--- config.mk ---
export PLATFORM = ihp-sg13g2
export DESIGN_NAME = regfile_debug_ctrl_flat
export DESIGN_NICKNAME = d
export VERILOG_FILES = /design/src/rtl/regfile_debug_ctrl_if.sv /design/src/rtl/regfile_debug_ctrl.sv /design/src/flat_wrapper.sv
export SDC_FILE = /design/constraint.sdc
export NUM_CORES = 1
export LEC_CHECK = 0
export ABC_AREA = 1
export BUFFER_PORTS_ARGS = -buffer_cell sg13g2_buf_1
export CAP_MARGIN = 20
export CORE_MARGIN = 35
export CORE_UTILIZATION = 50
export DETAILED_ROUTE_END_ITERATION = 8
export GPL_TIMING_DRIVEN = 0
export PLACE_DENSITY = 0.81
export SYNTH_ARGS = -nofsm -noshare
export SYNTH_HDL_FRONTEND = slang
export SYNTH_SLANG_ARGS = --single-unit
--- constraint.sdc ---
create_clock -name clk -period 0.89 [get_ports clk]
set_input_delay 0.1335 -clock clk [delete_from_list [all_inputs] [get_ports clk]]
set_output_delay 0.1335 -clock clk [all_outputs]
set_load 0.1 [all_outputs]
--- src/rtl/regfile_debug_ctrl_if.sv ---
// Debug stream carrying register-file dump words from the controller to a consumer.
// A word transfers on any rising edge where dbg_valid and dbg_ready are both high.
interface regfile_debug_ctrl_if #(
    parameter int width_B = 32,
    parameter int Addr_B  = 5
);
    logic               dbg_valid;
    logic               dbg_ready;
    logic [Addr_B-1:0]  dbg_addr;
    logic [width_B-1:0] dbg_data;

    modport master (
        output dbg_valid,
        output dbg_addr,
        output dbg_data,
        input  dbg_ready
    );

    modport slave (
        input  dbg_valid,
        input  dbg_addr,
        input  dbg_data,
        output dbg_ready
    );
endinterface

--- src/rtl/regfile_debug_ctrl.sv ---
// Borrows register-file read port 1 from the pipeline and streams every register out.
// Optional trailing XOR checksum word when REGFILE_DEBUG_CSUM_EN is defined.
module regfile_debug_ctrl #(
    parameter int width_B = 32,
    parameter int Addr_B  = 5
) (
    input  logic                clk,
    input  logic                reset,
    input  logic                dump_req,
    input  logic [Addr_B-1:0]   pipe_Read_Addr_1,
    output logic [Addr_B-1:0]   rf_Read_Addr_1,
    input  logic [width_B-1:0]  rf_Read_Data_1,
    output logic                pipe_stall,
    regfile_debug_ctrl_if.master dbg,
    output logic                dump_busy,
    output logic                dump_done
);

    typedef enum logic [2:0] {
        ST_IDLE,
        ST_STALL,
        ST_READ,
        ST_SEND,
`ifdef REGFILE_DEBUG_CSUM_EN
        ST_CSUM,
`endif
        ST_DONE
    } state_t;

    localparam logic [Addr_B-1:0] IDX_LAST = '1;

    state_t             state_q, state_d;
    logic [Addr_B-1:0]  idx_q, idx_d;
    logic [Addr_B-1:0]  dbg_addr_q, dbg_addr_d;
    logic [width_B-1:0] dbg_data_q, dbg_data_d;
    logic               dbg_valid_q, dbg_valid_d;
    logic               pipe_stall_q, pipe_stall_d;
    logic               dump_busy_q, dump_busy_d;
    logic               dump_done_q, dump_done_d;
`ifdef REGFILE_DEBUG_CSUM_EN
    logic [width_B-1:0] acc_q, acc_d;
`endif

    // The pipeline keeps port 1 whenever the controller is idle.
    assign rf_Read_Addr_1 = (state_q == ST_IDLE) ? pipe_Read_Addr_1 : idx_q;

    assign pipe_stall    = pipe_stall_q;
    assign dump_busy     = dump_busy_q;
    assign dump_done     = dump_done_q;
    assign dbg.dbg_valid = dbg_valid_q;
    assign dbg.dbg_addr  = dbg_addr_q;
    assign dbg.dbg_data  = dbg_data_q;

    always_comb begin
        state_d    = state_q;
        idx_d      = idx_q;
        dbg_addr_d = dbg_addr_q;
        dbg_data_d = dbg_data_q;
`ifdef REGFILE_DEBUG_CSUM_EN
        acc_d      = acc_q;
`endif

        case (state_q)
            ST_IDLE: begin
                if (dump_req) begin
                    state_d = ST_STALL;
`ifdef REGFILE_DEBUG_CSUM_EN
                    acc_d   = '0;
`endif
                end
            end
            ST_STALL: begin
                state_d = ST_READ;
            end
            ST_READ: begin
                dbg_data_d = rf_Read_Data_1;
                dbg_addr_d = idx_q;
                state_d    = ST_SEND;
            end
            ST_SEND: begin
                if (dbg.dbg_ready) begin
`ifdef REGFILE_DEBUG_CSUM_EN
                    acc_d = acc_q ^ dbg_data_q;
`endif
                    if (idx_q == IDX_LAST) begin
                        idx_d = '0;
`ifdef REGFILE_DEBUG_CSUM_EN
                        // Checksum covers the word leaving on this very handshake.
                        dbg_data_d = acc_q ^ dbg_data_q;
                        dbg_addr_d = '0;
                        state_d    = ST_CSUM;
`else
                        state_d    = ST_DONE;
`endif
                    end else begin
                        idx_d   = idx_q + 1'b1;
                        state_d = ST_READ;
                    end
                end
            end
`ifdef REGFILE_DEBUG_CSUM_EN
            ST_CSUM: begin
                if (dbg.dbg_ready) begin
                    state_d = ST_DONE;
                end
            end
`endif
            ST_DONE: begin
                state_d = ST_IDLE;
            end
            default: begin
                state_d = ST_IDLE;
            end
        endcase

        // Outputs are registered copies of the next-state decode.
`ifdef REGFILE_DEBUG_CSUM_EN
        dbg_valid_d  = (state_d == ST_SEND) || (state_d == ST_CSUM);
`else
        dbg_valid_d  = (state_d == ST_SEND);
`endif
        pipe_stall_d = (state_d != ST_IDLE);
        dump_busy_d  = (state_d != ST_IDLE);
        dump_done_d  = (state_d == ST_DONE);
    end

    always_ff @(posedge clk) begin
        if (reset) begin
            state_q      <= ST_IDLE;
            idx_q        <= '0;
            dbg_addr_q   <= '0;
            dbg_data_q   <= '0;
            dbg_valid_q  <= 1'b0;
            pipe_stall_q <= 1'b0;
            dump_busy_q  <= 1'b0;
            dump_done_q  <= 1'b0;
`ifdef REGFILE_DEBUG_CSUM_EN
            acc_q        <= '0;
`endif
        end else begin
            state_q      <= state_d;
            idx_q        <= idx_d;
            dbg_addr_q   <= dbg_addr_d;
            dbg_data_q   <= dbg_data_d;
            dbg_valid_q  <= dbg_valid_d;
            pipe_stall_q <= pipe_stall_d;
            dump_busy_q  <= dump_busy_d;
            dump_done_q  <= dump_done_d;
`ifdef REGFILE_DEBUG_CSUM_EN
            acc_q        <= acc_d;
`endif
        end
    end

endmodule
--- src/flat_wrapper.sv ---
// flat-port wrapper written by rule: the top's interface ports become plain ports
module regfile_debug_ctrl_flat 
#(
    parameter int width_B = 32,
    parameter int Addr_B  = 5
)
  (clk, reset, dump_req, pipe_Read_Addr_1, rf_Read_Addr_1, rf_Read_Data_1, pipe_stall, dump_busy, dump_done, dbg_dbg_valid, dbg_dbg_addr, dbg_dbg_data, dbg_dbg_ready);
  regfile_debug_ctrl_if #(.width_B(width_B), .Addr_B(Addr_B)) dbg_i ();
  input  logic clk;
  input  logic reset;
  input  logic dump_req;
  input  logic [Addr_B-1:0] pipe_Read_Addr_1;
  output logic [Addr_B-1:0] rf_Read_Addr_1;
  input  logic [width_B-1:0] rf_Read_Data_1;
  output logic pipe_stall;
  output logic dump_busy;
  output logic dump_done;
  output wire logic [$bits(dbg_i.dbg_valid)-1:0] dbg_dbg_valid;
  output wire logic [$bits(dbg_i.dbg_addr)-1:0] dbg_dbg_addr;
  output wire logic [$bits(dbg_i.dbg_data)-1:0] dbg_dbg_data;
  input wire logic [$bits(dbg_i.dbg_ready)-1:0] dbg_dbg_ready;
  assign dbg_dbg_valid = dbg_i.dbg_valid;
  assign dbg_dbg_addr = dbg_i.dbg_addr;
  assign dbg_dbg_data = dbg_i.dbg_data;
  assign dbg_i.dbg_ready = dbg_dbg_ready;
  regfile_debug_ctrl #(.width_B(width_B), .Addr_B(Addr_B)) u_core (.clk(clk), .reset(reset), .dump_req(dump_req), .pipe_Read_Addr_1(pipe_Read_Addr_1), .rf_Read_Addr_1(rf_Read_Addr_1), .rf_Read_Data_1(rf_Read_Data_1), .pipe_stall(pipe_stall), .dbg(dbg_i), .dump_busy(dump_busy), .dump_done(dump_done));
endmodule
=== Yosys cells after proc, flatten, opt, wreduce, memory -nomap -nowiden ===
Index checks and enable logic that the tools add are counted.

* Register bits after elaboration: 48
* Input port bits: 41
* Output and inout port bits: 46
* Logic and storage cells: 23

* Add/subtract/negate cells: 1
* Eq/ne operators: 6
* Muxes and demuxes: 6
* Reduce and logical (&&, ||, !) cells: 3

{| class="wikitable"
|+ Operator list
! cell !! number
|-
| case mux 3 bit (4 select lines) || 1
|-
| 2-to-1 mux 5 bit || 2
|-
| == test 3 x 2 -> 1 bit (second input constant) || 3
|-
| 2-to-1 mux 3 bit || 3
|-
| adder 5 x 1 -> 5 bit (second input constant) || 1
|-
| == test 5 bit (second input constant) || 1
|-
| == test 3 x 1 -> 1 bit (second input constant) || 1
|-
| == test 3 bit (second input constant) || 1
|-
| zero test 3 bit || 1
|-
| nonzero test 3 bit || 1
|-
| AND reduction 2 bit || 1
|}

=== Depth between registers and ports, before layout ===
Gate-level depths: netlist of the first run.

* Word-level depth: 5
* Depth in mapped cells: 7
* Depth with buffers taken out: 6

=== Worst setup path after synthesis of the first run ===
No wires, ideal clock.

* Path kind: register to output
* From: register u_core.state_q[2]
* To: output rf_Read_Addr_1[0]
* Data arrival time: 1456 ps
* Path slack: -699 ps
* Stages on the path, launching flop included: 3
* Buffers on the path: 0
* Cells stage by stage: dfrbpq_1 > nor3_2 > o21ai_1

* Longest elaborated chain between the ends: 2

{| class="wikitable"
|+ Ends and longest elaborated chain
! element !! line !! source
|-
| start, declared || regfile_debug_ctrl.sv:32 || <nowiki>state_t state_q, state_d;</nowiki>
|-
| start signal, assigned || regfile_debug_ctrl.sv:141 || <nowiki>state_q <= state_d;</nowiki>
|-
| zero test 3 bit || regfile_debug_ctrl.sv:45 || <nowiki>assign rf_Read_Addr_1 = (state_q == ST_IDLE) ? pipe_Read_Addr_1 : idx_q;</nowiki>
|-
| 2-to-1 mux 5 bit || regfile_debug_ctrl.sv:45 ||
|-
| end, declared || flat_wrapper.sv:13 || <nowiki>output logic [Addr_B-1:0] rf_Read_Addr_1;</nowiki>
|}

Every way passes these cells.

=== Final worst setup path of the first run ===
* From: register u_core.state_q[2]
* To: register u_core.dbg_addr_q[4] (netlist: u_core.dbg.dbg_addr[4])

* Longest elaborated chain between the ends: 1

{| class="wikitable"
|+ Ends and longest elaborated chain
! element !! line !! source
|-
| == test 3 x 2 -> 1 bit || regfile_debug_ctrl.sv:63 || <nowiki>case (state_q)</nowiki>
|-
| end signal, assigned || regfile_debug_ctrl.sv:143 || <nowiki>dbg_addr_q <= dbg_addr_d;</nowiki>
|-
| end, declared || regfile_debug_ctrl.sv:34 || <nowiki>logic [Addr_B-1:0] dbg_addr_q, dbg_addr_d;</nowiki>
|}

Every way passes these cells.
A chain may end at the register's enable or synchronous reset.

==> results of run 1 <==
## registers in the layout, indices dropped and copies added (netlist names)
name / cells
u_core.idx_q: 5
u_core.dbg.dbg_addr: 5
u_core.state_q: 3
u_core.pipe_stall: 1
u_core.dbg.dbg_data: 32
u_core.dbg.dbg_valid: 1
## final timing paths
| check | slack (ns) | cells past startpoint | start | endpoint |
|---|---|---|---|---|
| max | -0.23 | 10 | u_core.state_q[2] | u_core.dbg.dbg_addr[4] |
| min | 0.10 | 3 | rf_Read_Data_1[11] | u_core.dbg.dbg_data[11] |
| min reg2reg | 0.29 | 2 | u_core.dbg.dbg_data[13] | u_core.dbg.dbg_data[13] |
| max reg2reg | -0.23 | 10 | u_core.state_q[2] | u_core.dbg.dbg_addr[4] |
## repair_timing
item | in CTS | in global routing
setup endpoints to repair | 84 | 50
setup buffers | 21 | 13
pin swaps | 26 | 18
gates resized for setup | 120 | 19
## Yosys cell counts
library cell	count
a21oi_1	40
and2_1	1
buf_1	5
buf_2	1
buf_4	4
buf_8	3
dfrbpq_1	47
inv_1	45
mux2_1	2
nand2_1	9
nand2_2	2
nand2b_1	1
nand2b_2	1
nand3_1	5
nand4_1	1
nor2_1	6
nor2_2	3
nor2b_1	2
nor3_1	4
nor3_2	1
o21ai_1	41
tiehi	1
## power groups by stage
stage | combinational, µW | sequential [µW] | clock (µW)
5_1_grt | 1920 | 3180 | 1000
3_5_place_dp | 1360 | 3210 | 0
6_report | 1830 | 3180 | 920
3_3_place_gp | 1320 | 3200 | 0
4_1_cts | 1760 | 3170 | 928
2_1_floorplan | 443 | 3830 | 0
## logic make-up (layout without fill, tap and decap cells)
kind of cell           after synthesis  in the layout  synth area share [%]
multiplexers                         2              2                 0.949
flip-flops                          47             47                  60.2
other                                1             47                 0.190
AND/OR/NAND/NOR                     36             36                  8.45
buffers and inverters               58            202                  11.0
AO/OA/AOI/OAI                       81             81                  19.2
## worst reg2reg max path: cells and delay by family, from the launching register on
family | cells | stage delay, ns
flops | 1 | 0.20
compound gates | 1 | 0.09
buf+inv | 7 | 0.57
simple gates | 2 | 0.13
## layer usage
layer   share of wire [%]  global-route usage (%)
Metal5                  0                       0
Metal4                4.0                       0
Metal3                 38                    8.49
Metal2                 58                    16.0
## area by class of cell
class	instances	area [µm²]
clock buffers	15	174
plain buffers	13	281
multi-input cells	119	1210
fillers	274	1170
repair buffers	128	1520
inverters	45	247
tie cells	47	341
flip-flops and latches	47	2310
clock inverters	1	5.44
## through the flow
stage	utilization (%)	worst slack [ns]
final	83.9	-0.228
after global routing	83.9	-0.289
after CTS	81.6	-0.215
after global placement	66.1	-0.267
after floorplan	-	-0.494
after detailed placement	67.4	-0.422
==> flow_summary.ini, run 1 <==
[logic_synthesis]
synth.top_cell.area_share_pct = 60.2
syn_avg_cell_area_um2 = 17.0
ys_warn_count = 1
yosys_register_bits = 47
synth_top_cell_by_area = dfrbpq_1
yosysSeqAreaShare_pct = 60.2
yosys-top-cells-area = dfrbpq_1 60%, o21ai_1 9.7%, a21oi_1 9.5%, inv_1 6.4%, buf_8 1.9%
ys_types = 22
netlist_instances = 225
syn-cell-area_um2 = 3820

[timing]
holdWs_ns = 0.102
fmax_mhz = 894
worst_pin_slew_ns = 0.229
rsz0062_at_grt = true
period_share_pct = 126
slew_headroom_pct = 90.9
drv_fanout = 0
hold_viol_final = 0
setup_viol = 49
fin_ws_ns = -0.228
drv_slew = 0
post-route-min-period_ns = 1.12
finalClockSkew_ns = 0.00499
final.setup.tns_ns = -8.16

[worst_setup_path]
slowest_stage = dfrbpq_2
path_cells = buf_1, buf_2, nor2_2, nand2b_2, buf_8, buf_16, buf_8, buf_16, buf_16, a21oi_1
crit_path_max_incr_delay_ns = 0.20
cpLargestDelayFamily = buffers and inverters
critPathArrivalTime_ns = 1.22
required_ns = 0.99
end_kind = register
start_kind = register
crit_type = reg -> reg
cpMostUsedCell = buf_16
crit_buf_inv = 7
cp_max_fo = 8

[layout]
final_common_cell = buf_1
drive_above_1_share_pct = 29.6
diodes = 0
final_cell_mix = 68 x buf_1, 50 x buf_2, 47 x tiehi, 45 x inv_1, 44 x dfrbpq_1
final_cell_count_no_fill = 415
nets = 451
syn_to_final_growth_pct = 59.4
final_area_um2 = 6090

[detailed_routing]
drtAntennaViolNets = 0
vias = 2126
wl_metal4_um = 449
drc = 0
drt-total-wl_mm = 11.3
vias_per_cell = 5.12
dr.pass1.iters = 4
drt-wirelength-per-cell_um = 27.3
wl_metal3_mm = 4.35
drt_iter0_markers = 136
drt-metal2-wl_mm = 6.54

[power]
power.switching_uw = 1740
power.share.clock_pct = 15.5
irDropWorstVdd_mv = 8.24
power_density_nw_per_um2 = 972
leakage_uw = 0.127
p_int_uw = 4190
p_total_uw = 5920
switching_share_pct = 29.3
share_seq_of_total_power_pct = 53.6
p_comb_share_pct = 30.8

[floorplan]
core_area_um2 = 7260
num_rows = 22
start_util_pct = 52.6
fp.dieW_um = 157
die_area_um2 = 24800
die_y_um = 157
ios = 87
taps = 0

[placed_design]
place_inst = 370
gp_congestion = 0.550
dp_hpwl_mm = 8.16
placed_cell_area_um2 = 4900
port_buffers = 86

[flow_run]
max_cap_viol_count = 0

[global_routing]
overflow = 0
grt_pass1_vias = 2048
grt_use_total_pct = 5.93
grt_start_max_net_pins = 9
grt_pass1_wl_mm = 15.7
antenna_found_initial = 0

[clock_tree]
htree_levels = 3
cts_buffers = 9
cts_hold_buf = 0
insertion_delay_ns = 0.23
clk_pin_slew_worst_paths_ns = 0.05
cts_tree = built
root_buffer = buf_4
clock_path_buffers = 2
cts.sinks = 47

[run_status]
violations = negative setup slack
status = finished with violations

[worst_hold_path]
min_path_type = in -> reg
No activity file was read; power rests on OpenSTA's default activity.
==> inputs of run 2 (changes only) <==
--- a/config.mk
+++ b/config.mk
@@ -8,8 +8,10 @@
 export ABC_AREA = 1
 export BUFFER_PORTS_ARGS = -buffer_cell sg13g2_buf_1
 export CAP_MARGIN = 20
+export CORE_ASPECT_RATIO = 0.9
 export CORE_MARGIN = 35
 export CORE_UTILIZATION = 50
+export CTS_CLUSTER_SIZE = 4
 export DETAILED_ROUTE_END_ITERATION = 8
 export GPL_TIMING_DRIVEN = 0
 export PLACE_DENSITY = 0.81
==> run 2 against run 1 <==
Effect of this change: the flow still finishes with violations (negative setup slack); sequential power barely moved; combinational power about the same; total power rose by 0.67%; sequential cell count unchanged; cell count is 1.9% lower; wire length up 5.9%; clock power is 0.8% higher; via count stayed put; global-route usage is 0.36 points lower; largest power group unchanged.
==> flow_summary.ini, run 2 (same netlist as run 1, synthesis figures left out) <==
[run_status]
status = finished with violations
violations = negative setup slack

[floorplan]
taps = 0
fp.dieW_um = 162
die_area_um2 = 24800
start_util_pct = 52.5
num_rows = 21
ios = 87
die_y_um = 153
core_area_um2 = 7280

[layout]
diodes = 0
nets = 443
final_cell_mix = 66 x buf_1, 47 x tiehi, 46 x inv_1, 44 x dfrbpq_1, 42 x buf_2
fin_util_pct = 85.1
final_area_um2 = 6200
drive_above_1_share_pct = 29.2
final_common_cell = buf_1
largest_reg_flops = 32
syn_to_final_growth_pct = 62.1

[clock_tree]
cts_tree = built
root_buffer = buf_4
cts.sinks = 47
clock_path_buffers = 2
cts_buffers = 9
htree_levels = 3
clk_pin_slew_worst_paths_ns = 0.05
insertion_delay_ns = 0.23

[timing]
final.setup.tns_ns = -8.46
period_share_pct = 128
setup_viol = 49
rsz0062_at_grt = true
worst_pin_slew_ns = 0.234
slew_headroom_pct = 90.7
drv_slew = 0
fmax_mhz = 881
fin_ws_ns = -0.246
hold_viol_final = 0
finalClockSkew_ns = 0.00741
post-route-min-period_ns = 1.14
drv_fanout = 0

[worst_setup_path]
required_ns = 0.76
worstReg2RegStart = u_core.state_q[2]
cp_max_fo = 8
crit_type = reg -> out
slowest_stage = dfrbpq_2
critPathArrivalTime_ns = 1.00
cpMostUsedCell = buf_8
path_cells = nor3_2, buf_8, mux2_2, buf_8
crit_path_max_incr_delay_ns = 0.20
startpoint = u_core.state_q[1]
end_kind = output pin
start_kind = register

[power]
power_density_nw_per_um2 = 962
leakage_uw = 0.127
irDropWorstVdd_mv = 7.18

[detailed_routing]
dr.pass1.iters = 4
drt-wirelength-per-cell_um = 29.5
vias_per_cell = 5.22
drt-total-wl_mm = 12.0
drt-metal2-wl_mm = 7.08
drc = 0
wl_metal3_mm = 4.58
drt_iter0_markers = 179
drtAntennaViolNets = 0
vias = 2126
wl_metal4_um = 346

[global_routing]
overflow = 0
grt_pass1_vias = 1963
grt_start_max_net_pins = 9
grt_use_total_pct = 5.57
grt_pass1_wl_mm = 14.7
antenna_found_initial = 0

[worst_hold_path]
hp-start = rf_Read_Data_1[22]
min_path_type = in -> reg

[placed_design]
dp_hpwl_mm = 8.42
port_buffers = 86
dpl_worst_slack_ns = -0.394
placed_cell_area_um2 = 4900
gp_congestion = 0.525

[flow_run]
max_cap_viol_count = 0
-- run 2: final timing paths --
kind | to | slack, ns | cells past startpoint
worst max register to register | u_core.dbg.dbg_data[17] | -0.23 | 10
worst max-delay path | rf_Read_Addr_1[4] | -0.25 | 4
worst min-delay path | u_core.dbg.dbg_data[22] | 0.10 | 3
worst min register to register | u_core.dbg.dbg_data[18] | 0.29 | 2
-- run 2: per-stage QoR --
step,std cells,power (µW),hold WS [ns]
floorplan,271,4280,0.192
global placement,357,4520,0.273
detailed placement,370,4570,0.277
CTS,393,5700,0.0846
global route,407,6130,0.0850
finish,407,5960,0.102
-- run 2: worst max-delay path: cells and delay by family, from the launching register on --
family | cells | cell delay, ns
and+or+nand+nor | 1 | 0.14
DFF | 1 | 0.20
muxes | 1 | 0.19
buffers and inverters | 2 | 0.23
-- run 2: area by class of cell --
type | count | area (µm²)
sequential | 47 | 2310
timing repair buffer | 121 | 1570
multi-input combinational | 119 | 1240
fill | 248 | 1080
tie | 47 | 341
buffer | 12 | 312
inverter | 45 | 245
clock buffer | 15 | 174
clock inverter | 1 | 5.44
-- run 2: routing by layer --
metal	GRT usage [%]	up-vias	share of wire, %
Metal1	-	1079	-
Metal2	14.9	990	59
Metal3	8.00	57	38
Metal4	0	0	2.9
Metal5	0	-	0
-- run 2: where the power goes --
part / internal [µW] / switching [µW] / total, µW
Combinational: 632 / 1220 / 1850
Clock: 451 / 476 / 927
Sequential: 3110 / 69.8 / 3180
Total: 4200 / 1770 / 5960
-- run 2: timing repair --
item                       CTS  global route
setup endpoints to repair   82            50
pin swaps                    7            31
resized for setup           92            58
hold buffers                 0             0
setup buffers                8            19
